[config.mk]
export PLATFORM = ihp-sg13g2
export DESIGN_NAME = spi_loader
export DESIGN_NICKNAME = d
export VERILOG_FILES = /design/src/rtl/spi_loader_pkg.sv /design/src/rtl/spi_edge_sync.sv /design/src/rtl/spi_loader.sv
export SDC_FILE = /design/constraint.sdc
export NUM_CORES = 1
export LEC_CHECK = 0
export ABC_AREA = 1
export BUFFER_PORTS_ARGS = -buffer_cell sg13g2_buf_1
export CAP_MARGIN = 20
export CORE_MARGIN = 25
export CORE_UTILIZATION = 45
export DETAILED_ROUTE_END_ITERATION = 8
export PLACE_DENSITY = 0.72
export RECOVER_POWER = 25
export SLEW_MARGIN = 20
export SYNTH_ARGS = -nofsm -noshare
export SYNTH_HDL_FRONTEND = slang
export SYNTH_SLANG_ARGS = --single-unit
[constraint.sdc]
create_clock -name clk -period 1.3 [get_ports clk]
set_input_delay 0.065 -clock clk [delete_from_list [all_inputs] [get_ports clk]]
set_output_delay 0.065 -clock clk [all_outputs]
set_load 0.02 [all_outputs]
[src/rtl/spi_loader_pkg.sv]
// Shared types and default widths for the serial memory loader.
package spi_loader_pkg;

    localparam int ADDR_W_DEF = 4;
    localparam int DATA_W_DEF = 8;

    typedef enum logic [1:0] {
        MODE_IDLE = 2'b00,
        MODE_IMEM = 2'b01,
        MODE_DMEM = 2'b10,
        MODE_RUN  = 2'b11
    } mode_t;

    typedef enum logic [2:0] {
        ST_IDLE,
        ST_SHIFT,
        ST_COMMIT,
        ST_WAIT,
        ST_LOADED,
        ST_RUN
    } state_t;

endpackage

[src/rtl/spi_edge_sync.sv]
// Input conditioning for the loader: optional 2-flop synchronizers
// (SPI_LOADER_SYNC_EN) followed by sclk rising-edge detect.
module spi_edge_sync (
    input  logic       clk,
    input  logic       rst_n,
    input  logic       sclk_in,
    input  logic       mosi_in,
    input  logic [1:0] mode_in,
    output logic       rise_o,
    output logic       mosi_o,
    output logic [1:0] mode_o
);

    logic sclk_s;
    logic sclk_q;

`ifdef SPI_LOADER_SYNC_EN
    logic [1:0] sclk_sync_q;
    logic [1:0] mosi_sync_q;
    logic [1:0] mode_s1_q;
    logic [1:0] mode_s2_q;

    always_ff @(posedge clk or negedge rst_n) begin
        if (!rst_n) begin
            sclk_sync_q <= '0;
            mosi_sync_q <= '0;
            mode_s1_q   <= '0;
            mode_s2_q   <= '0;
        end else begin
            sclk_sync_q <= {sclk_sync_q[0], sclk_in};
            mosi_sync_q <= {mosi_sync_q[0], mosi_in};
            mode_s1_q   <= mode_in;
            mode_s2_q   <= mode_s1_q;
        end
    end

    assign sclk_s = sclk_sync_q[1];
    assign mosi_o = mosi_sync_q[1];
    assign mode_o = mode_s2_q;
`else
    assign sclk_s = sclk_in;
    assign mosi_o = mosi_in;
    assign mode_o = mode_in;
`endif

    always_ff @(posedge clk or negedge rst_n) begin
        if (!rst_n) sclk_q <= 1'b0;
        else        sclk_q <= sclk_s;
    end

    assign rise_o = sclk_s & ~sclk_q;

endmodule

[src/rtl/spi_loader.sv]
// Serial memory loader: deserialises LSB-first {data, addr} frames into
// imem/dmem write strobes and owns the load/run hand-over. Optional input
// synchronizers are enabled with SPI_LOADER_SYNC_EN (see spi_edge_sync).
//   state   | meaning
//   IDLE    | waiting for a load or run mode
//   SHIFT   | collecting frame bits on sclk rises
//   COMMIT  | one-cycle write strobe to the latched memory
//   WAIT    | frame written, waiting for mode to return to idle
//   LOADED  | last address written, done_out high
//   RUN     | core enabled, done_out follows halt_in
module spi_loader
    import spi_loader_pkg::*;
#(
    parameter int ADDR_W = ADDR_W_DEF,
    parameter int DATA_W = DATA_W_DEF
) (
    input  logic              clk,
    input  logic              rst_n,
    input  logic              sclk_in,
    input  logic              mosi_in,
    input  logic [1:0]        mode_in,
    input  logic              halt_in,
    output logic              imem_we,
    output logic              dmem_we,
    output logic [ADDR_W-1:0] wr_addr,
    output logic [DATA_W-1:0] wr_data,
    output logic              run_out,
    output logic              done_out,
    output logic              frame_err
);

    localparam int FRAME_BITS = ADDR_W + DATA_W;
    localparam int CNT_W      = $clog2(FRAME_BITS + 1);

    logic       rise;
    logic       mosi_s;
    logic [1:0] mode_s;
    mode_t      mode_cur;

    state_t                  state_q, state_d;
    logic [FRAME_BITS-1:0]   shift_q, shift_d, shift_next;
    logic [CNT_W-1:0]        cnt_q, cnt_d;
    mode_t                   mode_lat_q, mode_lat_d;
    logic                    err_q, err_d;
    logic [ADDR_W-1:0]       addr_q, addr_d;
    logic [DATA_W-1:0]       data_q, data_d;

    spi_edge_sync u_sync (
        .clk     (clk),
        .rst_n   (rst_n),
        .sclk_in (sclk_in),
        .mosi_in (mosi_in),
        .mode_in (mode_in),
        .rise_o  (rise),
        .mosi_o  (mosi_s),
        .mode_o  (mode_s)
    );

    assign mode_cur = mode_t'(mode_s);

    always_ff @(posedge clk or negedge rst_n) begin
        if (!rst_n) begin
            state_q    <= ST_IDLE;
            shift_q    <= '0;
            cnt_q      <= '0;
            mode_lat_q <= MODE_IDLE;
            err_q      <= 1'b0;
            addr_q     <= '0;
            data_q     <= '0;
        end else begin
            state_q    <= state_d;
            shift_q    <= shift_d;
            cnt_q      <= cnt_d;
            mode_lat_q <= mode_lat_d;
            err_q      <= err_d;
            addr_q     <= addr_d;
            data_q     <= data_d;
        end
    end

    always_comb begin
        state_d    = state_q;
        shift_d    = shift_q;
        cnt_d      = cnt_q;
        mode_lat_d = mode_lat_q;
        err_d      = err_q;
        addr_d     = addr_q;
        data_d     = data_q;
        imem_we    = 1'b0;
        dmem_we    = 1'b0;
        run_out    = 1'b0;
        done_out   = 1'b0;
        shift_next = {mosi_s, shift_q[FRAME_BITS-1:1]};

        case (state_q)
            ST_IDLE: begin
                if (mode_cur == MODE_IMEM || mode_cur == MODE_DMEM) begin
                    state_d    = ST_SHIFT;
                    cnt_d      = '0;
                    mode_lat_d = mode_cur;
                end else if (mode_cur == MODE_RUN) begin
                    state_d = ST_RUN;
                end
            end
            ST_SHIFT: begin
                // A mode change outranks a coincident rise: the bit is dropped.
                if (mode_cur != mode_lat_q) begin
                    state_d = ST_IDLE;
                    err_d   = 1'b1;
                end else if (rise) begin
                    shift_d = shift_next;
                    cnt_d   = cnt_q + 1'b1;
                    if (cnt_q == CNT_W'(FRAME_BITS - 1)) begin
                        state_d = ST_COMMIT;
                        addr_d  = shift_next[ADDR_W-1:0];
                        data_d  = shift_next[FRAME_BITS-1:ADDR_W];
                    end
                end
            end
            ST_COMMIT: begin
                imem_we = (mode_lat_q == MODE_IMEM);
                dmem_we = (mode_lat_q == MODE_DMEM);
                state_d = (addr_q == '1) ? ST_LOADED : ST_WAIT;
            end
            ST_WAIT: begin
                if (mode_cur == MODE_IDLE) begin
                    state_d = ST_IDLE;
                end else if (mode_cur != mode_lat_q) begin
                    state_d = ST_IDLE;
                    err_d   = 1'b1;
                end
            end
            ST_LOADED: begin
                done_out = 1'b1;
                if (mode_cur != mode_lat_q) state_d = ST_IDLE;
            end
            ST_RUN: begin
                run_out  = 1'b1;
                done_out = halt_in;
                if (mode_cur != MODE_RUN) state_d = ST_IDLE;
            end
            default: state_d = ST_IDLE;
        endcase
    end

    assign wr_addr   = addr_q;
    assign wr_data   = data_q;
    assign frame_err = err_q;

endmodule
==> metrics.cfg, run 1 <==
[power_and_ir_drop]
total_power_mw = 2.62
leakage_nw = 201
powerDensity_nw_per_um2 = 784
peakVddDrop_uv = 3380

[global_route]
grt_max_degree = 9
grt_pass1_vias = 1239
grt_pass1_wl_um = 7360
groute.usage.overall = 0.0385
grt_antenna_before_repair = 0
grt_overflow = 0

[synthesis]
yosysSeqAreaShare = 0.566
synth_top_area_frac = 0.566
synth.cell_area_um2 = 2940
synth_most_common_cell = nand2_1
synth_warnings = 1
synth_top_cells_by_count = nand2_1 (49), dfrbpq_1 (34), o21ai_1 (26), inv_1 (21), nor2_1 (17)
synthTopCellsByArea = dfrbpq_1 (57%), nand2_1 (12%), o21ai_1 (8.0%)
synth_compound_area_frac = 0.0844
ys_ff_latch = 34
synth_comb_area_leader = simple AND/OR/NAND/NOR gates
post_synth_and_or_nand_nor_area_fraction = 0.267
synth_cell_types = 18
yosysTopAreaCell = dfrbpq_1
synthCells = 190
yosys.area_share.xor_xnor = 0.0197
syn_avg_cell_area_um2 = 15.5
synth_flop_cell = dfrbpq_1
synth.mux.area_fraction = 0
syn_nets = 197

[route]
drt-initial-drc-count = 53
wl_metal4_um = 63
ant_nets = 0
wl_per_cell_um = 19.4
metal2_length_um = 2530
wl_metal3_um = 2000
dr.pass1.iters = 4
routed_wl_um = 4610
vias = 1277
drc = 0
vias_per_cell = 5.37

[timing]
relSlewSlack = 0.905
hold_slack_ps = 32.0
fin_setup_tns_ps = 0
min_period_ps = 1180
slew_violations = 0
finClkSkew_ps = 4.71
max_freq_mhz = 851
finalSetupViolCount = 0
drv_fanout = 0
timing.final.crit_share = 0.904
hold_violations = 0
worst_pin_slew_ps = 238
layout_setup_ws_ps = 124

[setup_path]
start_kind = register
crit_fanout = 8
crit_path_end_kind = register
worst_ep_required_time_ps = 1390
path_class = register to register
crit_arrival_ps = 1260

[place]
dpl.hpwl_um = 3620
portBuffers = 23
pre_cts_ws_ps = 132
place_congestion = 0.471
post_dp_cell_area_um2 = 3140
dp_cells = 221

[clock_network]
cts_tree = done
clock-sinks = 34
cts_htree_levels = 3
clockBufferDepth = 2
cts.reportedPaths.clkPinSlew_ps = 40
cts_resized = 0
root_buffer = buf_4
numCtsBuffers = 9
worstSkewPairLatency_ps = 220

[floorplan]
dieArea_um2 = 17100
ios = 24
core-area_um2 = 6360
die_w_um = 131
row_count = 21
die_h_um = 131
initial_core_util = 0.463
nWellTaps = 0

[layout]
drive_gt1_frac = 0.0672
diodes = 0
nFillCells = 373
fin_cells = 238
multi_input_area_um2 = 1090
regArea_um2 = 1670
nNetsFinal = 241
areaGrowthSynthToFinish_pct = 13.4
finish.utilization = 0.525
postLayoutCellArea_um2 = 3340

[status]
outcome = finished clean

[flow_run]
maxCapViolCount = 0

[hold_path]
hp-class = primary input to register

==> worst paths after layout <==
kind | from | to | slack (ps) | cells after the start
worst min register to register | frame_err | frame_err | 280 | 2
min in group asynchronous | rst_n | wr_data[7] | 370 | 2
worst min-delay path | mosi_in | wr_data[7] | 30 | 3
worst max-delay path | state_q[0] | shift_q[11] | 120 | 7
worst max register to register | state_q[0] | shift_q[11] | 120 | 7
max in group asynchronous | rst_n | cnt_q[0] | 430 | 4
==> where the power goes <==
group          switching (mW)  internal (mW)
Combinational           0.291          0.162
Clock                   0.248          0.267
Sequential             0.0683           1.58
Total                   0.607           2.01
==> layout make-up <==
class,count,share of cell area
sequential,34,0.499
clock inverter,6,0.00978
timing repair buffer,37,0.0869
clock buffer,9,0.0391
multi-input combinational,129,0.327
inverter,23,0.0386
==> placed cells by master (no fill, tap or decap) <==
cell type and instances:
nand2b_2 1, nand4_1 1, a21o_1 1, buf_4 9, nor2b_1 8, inv_2 2, xor2_1 2, nand3_1 13
dlygate4sd3_1 2, buf_2 2, inv_1 27, nand2_1 49, buf_1 33, nand2_2 1, dfrbpq_1 34, nor3_2 1
nor3_1 6, o21ai_1 26, xnor2_1 2, nor2_1 17, nand2b_1 1
==> flip-flops by register name, summed over array words and instances (netlist names) <==
signal         flops
cnt_q              4
frame_err          1
mode_lat_q         2
shift_q           11
state_q            3
u_sync.sclk_q      1
wr_addr            4
wr_data            8
==> critical path: stages, from the launching register on <==
cell	delay, ps
dfrbpq_1	250
inv_2	60
nor3_2	120
nand3_1	200
inv_2	70
nand2_2	110
buf_2	140
o21ai_1	90
==> what timing repair did <==
item / CTS / global route
hold buffers: 1 / 1
setup buffers: 0 / 0
endpoints found under the hold margin: 1 / 1
==> layer usage <==
layer | vias to the layer above | part of all wire | global-route usage
Metal1 | 719 | - | -
Metal2 | 540 | 0.55 | 0.0955
Metal3 | 15 | 0.43 | 0.0621
Metal4 | 3 | 0.014 | 0
Metal5 | - | 0.0039 | 0
==> cells by family (layout without fill, tap and decap cells) <==
family          Yosys count  in the layout
xor+xnor                  4              4
compound gates           27             27
buf+inv                  27             75
simple gates             98             98
flops                    34             34
Note: power is estimated with default switching activity, not from simulation.
==> inputs of run 2 (changes only) <==
==> constraint.sdc (replaced) <==
create_clock -name clk -period 1.2 [get_ports clk]
set_input_delay 0.06 -clock clk [delete_from_list [all_inputs] [get_ports clk]]
set_output_delay 0.06 -clock clk [all_outputs]
set_load 0.02 [all_outputs]
==> run 2 against run 1 <==
- worst hold slack lost 3.4 ps
- sequential power is 8% higher
- design area is 0.71% higher
- clock skew grew 1.3 ps
- combinational power grew 21%
- register-to-register slack worse by 50 ps
- die area unchanged
- routed wire length grew 10%
- global-route usage increased by 0.38 points
- maximum frequency grew 4.9%
- clock power increased by 12%
- final cell count increased by 1.3%
==> metrics.cfg, run 2 (synthesized netlist as in run 1, its figures left out) <==
[status]
outcome = finished clean

[hold_path]
hp-class = primary input to register

[timing]
relSlewSlack = 0.907
slew_violations = 0
timing.final.crit_share = 0.934
drv_fanout = 0
finalSetupViolCount = 0
hold_violations = 0
min_period_ps = 1120
worst_pin_slew_ps = 234
max_freq_mhz = 892
finClkSkew_ps = 6.01

[floorplan]
initial_core_util = 0.463
ios = 24
die_w_um = 131
core-area_um2 = 6360
dieArea_um2 = 17100
die_h_um = 131
nWellTaps = 0
row_count = 21

[clock_network]
cts.reportedPaths.clkPinSlew_ps = 40
worstSkewPairLatency_ps = 220
clock-sinks = 34
cts_htree_levels = 3
clockBufferDepth = 2
cts_tree = done
root_buffer = buf_4
numCtsBuffers = 9

[layout]
diodes = 0
largest_reg_flops = 11
top_register = shift_q
areaGrowthSynthToFinish_pct = 14.2
nFillCells = 365
nNetsFinal = 244
final_cell_mix = nand2_1 (47), buf_1 (35), dfrbpq_1 (34)
mostFrequentLayoutCell = nand2_1
postLayoutCellArea_um2 = 3360
drive_gt1_frac = 0.0830
finish.utilization = 0.529
regArea_um2 = 1670
multi_input_area_um2 = 1100

[place]
post_dp_cell_area_um2 = 3160
dpl.hpwl_um = 3790
place_congestion = 0.479
portBuffers = 23

[setup_path]
crit_arrival_ps = 1200
crit_fanout = 8
worst_ep_required_time_ps = 1280
path_class = register to register
start_kind = register
crit_path_end_kind = register

[global_route]
grt_pass1_vias = 1340
groute.usage.overall = 0.0423
grt_pass1_wl_um = 8160
grt_overflow = 0
grt_antenna_before_repair = 0
grt_max_degree = 9

[flow_run]
maxCapViolCount = 0

[route]
drc = 0
dr.pass1.iters = 4
drt-initial-drc-count = 70
wl_per_cell_um = 21.1
routed_wl_um = 5090
vias = 1345
vias_per_cell = 5.58
ant_nets = 0

[power_and_ir_drop]
peakVddDrop_uv = 6550
leakage_nw = 201
powerDensity_nw_per_um2 = 867

run 2: changes by cell type in the layout (fill, tap and decap cells not counted), sizes merged:
| cell | change |
|---|---|
| buf | +4 |
| dlygate4sd3 | -1 |
run 2: final cells by class:
type / count / area share
Sequential cell: 34 / 0.495
Inverter: 23 / 0.0383
Timing Repair Buffer: 40 / 0.0912
Clock inverter: 6 / 0.00971
Clock buffer: 9 / 0.0388
Multi-Input combinational cell: 129 / 0.327
run 2: worst max-delay path, cell delays in order (launching register included):
cell and delay (ps):
dfrbpq_1 240, inv_2 60, nor3_2 90, nand3_1 170
inv_2 70, nand2_2 110, buf_2 140, o21ai_1 110
run 2: path summary, 6_finish.rpt:
kind | start | end | slack (ps) | depth (start not counted)
setup / recovery | state_q[0] | shift_q[6] | 80 | 7
min in group asynchronous | rst_n | wr_data[7] | 120 | 1
hold reg to reg | frame_err | frame_err | 280 | 2
max in group asynchronous | rst_n | wr_data[6] | 780 | 2
hold / removal | mosi_in | shift_q[11] | 30 | 3
setup reg to reg | state_q[0] | shift_q[6] | 80 | 7
run 2: power by group:
part / switching, mW / total (mW) / internal, mW
Combinational: 0.343 / 0.547 / 0.204
Clock: 0.288 / 0.578 / 0.290
Sequential: 0.0791 / 1.79 / 1.71
Total: 0.710 / 2.92 / 2.21
run 2: per-stage QoR:
| step | power, mW | hold WS [ps] | setup TNS [ps] | instances | setup slack (ps) |
|---|---|---|---|---|---|
| after detailed placement | 2.32 | 163 | 0 | 223 | 90.7 |
| after CTS | 2.90 | 18.2 | 0 | 239 | 60.7 |
| after floorplan | 2.16 | 92.2 | 0 | 190 | 221 |
| after global routing | 3.07 | 23.9 | -3.95 | 241 | -3.95 |
| final | 2.92 | 28.6 | 0 | 241 | 79.0 |
| after global placement | 2.32 | 157 | 0 | 223 | 129 |
run 2: metal layers:
metal | vias up | track usage | share of wire | wire length [um]
Metal5 | - | 0 | 0 | 0
Metal4 | 0 | 0 | 0.015 | 76
Metal3 | 21 | 0.0694 | 0.45 | 2300
Metal2 | 597 | 0.103 | 0.53 | 2710
Metal1 | 727 | - | - | -
run 2: repair_timing:
action | in CTS | in global routing
setup buffers | 0 | 2
endpoints found under the hold margin | 1 | 0
endpoints found under the setup margin | 0 | 21
resized for setup | 0 | 6
hold buffers | 1 | 0
==> inputs of run 3 (changes only) <==
--- a/config.mk
+++ b/config.mk
@@ -11,7 +11,7 @@
 export CORE_MARGIN = 25
 export CORE_UTILIZATION = 45
 export DETAILED_ROUTE_END_ITERATION = 8
-export PLACE_DENSITY = 0.72
+export PLACE_DENSITY = 0.74
 export RECOVER_POWER = 25
 export SLEW_MARGIN = 20
 export SYNTH_ARGS = -nofsm -noshare
==> constraint.sdc (replaced) <==
create_clock -name clk -period 0.9 [get_ports clk]
set_input_delay 0.045 -clock clk [delete_from_list [all_inputs] [get_ports clk]]
set_output_delay 0.045 -clock clk [all_outputs]
set_load 0.02 [all_outputs]
==> run 3 against run 2 <==
- the flow now finishes with violations (setup timing)
- worst hold slack got worse by 19 ps
- largest cell class unchanged
- first-iteration DRC count increased by 1.4%
- final cell count increased by 15%
- flip-flop and latch count stayed put
==> metrics.cfg, run 3 (synthesized netlist as in run 1, its figures left out) <==
[place]
place_congestion = 0.466
dpl.hpwl_um = 3880
portBuffers = 23

[floorplan]
die_w_um = 131
dieArea_um2 = 17100
core-area_um2 = 6360
nWellTaps = 0
die_h_um = 131
row_count = 21
ios = 24
initial_core_util = 0.463

[setup_path]
crit_fanout = 4
cp_top_family = buffers and inverters
path_class = register to output port
worst-path-buf-inv = 4
crit_path_frequent_cell = buf_2
cp_slowest_cell = dfrbpq_2
max_stage_delay_ps = 190
crit_arrival_ps = 960
crit_chain = inv_2 > buf_2 > nand3_1 > buf_2 > nor3_2 > buf_2
start_kind = register
crit_path_end_kind = output port
worst_ep_required_time_ps = 850

[global_route]
grt_pass1_vias = 1431
grt_overflow = 0
groute.usage.overall = 0.0439
grt_antenna_before_repair = 0
grt_max_degree = 9
grt_pass1_wl_um = 8350

[layout]
nFillCells = 346
largest_reg_flops = 11
final_cell_mix = buf_1 (50), nand2_1 (45), dfrbpq_1 (31)
regArea_um2 = 1670
areaGrowthSynthToFinish_pct = 30.0
drive_gt1_frac = 0.209
nNetsFinal = 280
multi_input_area_um2 = 1160
diodes = 0
top_register = shift_q
mostFrequentLayoutCell = buf_1

[clock_network]
cts_htree_levels = 3
numCtsBuffers = 9
worstSkewPairLatency_ps = 220
cts_tree = done
clock-sinks = 34
clockBufferDepth = 2
cts.reportedPaths.clkPinSlew_ps = 40
root_buffer = buf_4

[timing]
finClkSkew_ps = 5.12
drv_fanout = 0
hold_violations = 0
hold_slack_ps = 9.85
layout_setup_ws_ps = -110
slew_violations = 0
rsz0062_at_grt = true
worst_pin_slew_ps = 259
finalSetupViolCount = 36
max_freq_mhz = 990
timing.final.crit_share = 1.12
relSlewSlack = 0.897
fin_setup_tns_ps = -2370
min_period_ps = 1010

[status]
violations = setup timing
outcome = finished, violations left

[hold_path]
hp-class = primary input to register

[flow_run]
maxCapViolCount = 0

[power_and_ir_drop]
peakVddDrop_uv = 13400
powerDensity_nw_per_um2 = 1110
leakage_nw = 176

[route]
wl_per_cell_um = 19.4
routed_wl_um = 5370
wl_metal3_um = 2140
drc = 0
wl_metal4_um = 135
dr.pass1.iters = 4
drt-initial-drc-count = 71
ant_nets = 0
vias = 1443
metal2_length_um = 3100
vias_per_cell = 5.21

-- run 3: cell types whose count changed in the layout (fill, tap and decap cells not counted), moves of 4 or more --
cell | before | now
buf_8 | 0 | 4
nor2_2 | 0 | 5
buf_2 | 4 | 14
nor2_1 | 17 | 12
buf_4 | 9 | 16
buf_1 | 35 | 50
-- run 3: path summary, 6_finish.rpt --
kind / startpoint / end / slack, ps / cells after the start
max: state_q[2] / dmem_we / -110 / 6
min: mosi_in / shift_q[11] / 10 / 3
max reg2reg: state_q[2] / wr_addr[2] / -90 / 7
min reg2reg: frame_err / frame_err / 290 / 2
max in group asynchronous: rst_n / wr_addr[0] / 320 / 3
min in group asynchronous: rst_n / cnt_q[3] / 140 / 1
-- run 3: timing repair --
action                     CTS  global route
hold buffers                 1             0
hold endpoints to repair     1             0
gates resized for setup     20            12
pin swaps                    1             6
setup buffers                8             4
setup endpoints to repair   36            36
-- run 3: area by class of cell --
type,count,share of cell area
Sequential cell,34,0.436
Timing Repair Buffer,76,0.183
Multi-Input combinational cell,129,0.302
Clock inverter,6,0.00853
Inverter,23,0.0351
Clock buffer,9,0.0341
-- run 3: stage by stage --
step | util | power (mW) | cell area (um^2) | instances | setup WS (ps)
finish | 0.602 | 4.27 | 3830 | 277 | -110
global route | 0.602 | 4.48 | 3830 | 277 | -185
CTS | 0.589 | 4.15 | 3750 | 273 | -97.9
detailed placement | 0.544 | 3.30 | 3460 | 251 | -83.6
global placement | 0.544 | 3.28 | 3460 | 251 | -43.5
floorplan | - | 2.89 | 2950 | 190 | -65.5
-- run 3: worst min-delay path: cells and delay by family --
kind,cells,cell delay (ps)
AO/OA/AOI/OAI,1,60
buffers and inverters,2,90
-- run 3: metal layers --
metal,track usage,vias to the layer above,part of all wire
Metal3,0.0649,32,0.40
Metal2,0.117,602,0.58
Metal1,-,809,-
Metal4,0,0,0.025
Metal5,0,-,0
-- run 3: where the power goes --
part,switching (mW),internal (mW)
Combinational,0.623,0.529
Clock,0.369,0.386
Sequential,0.0703,2.29
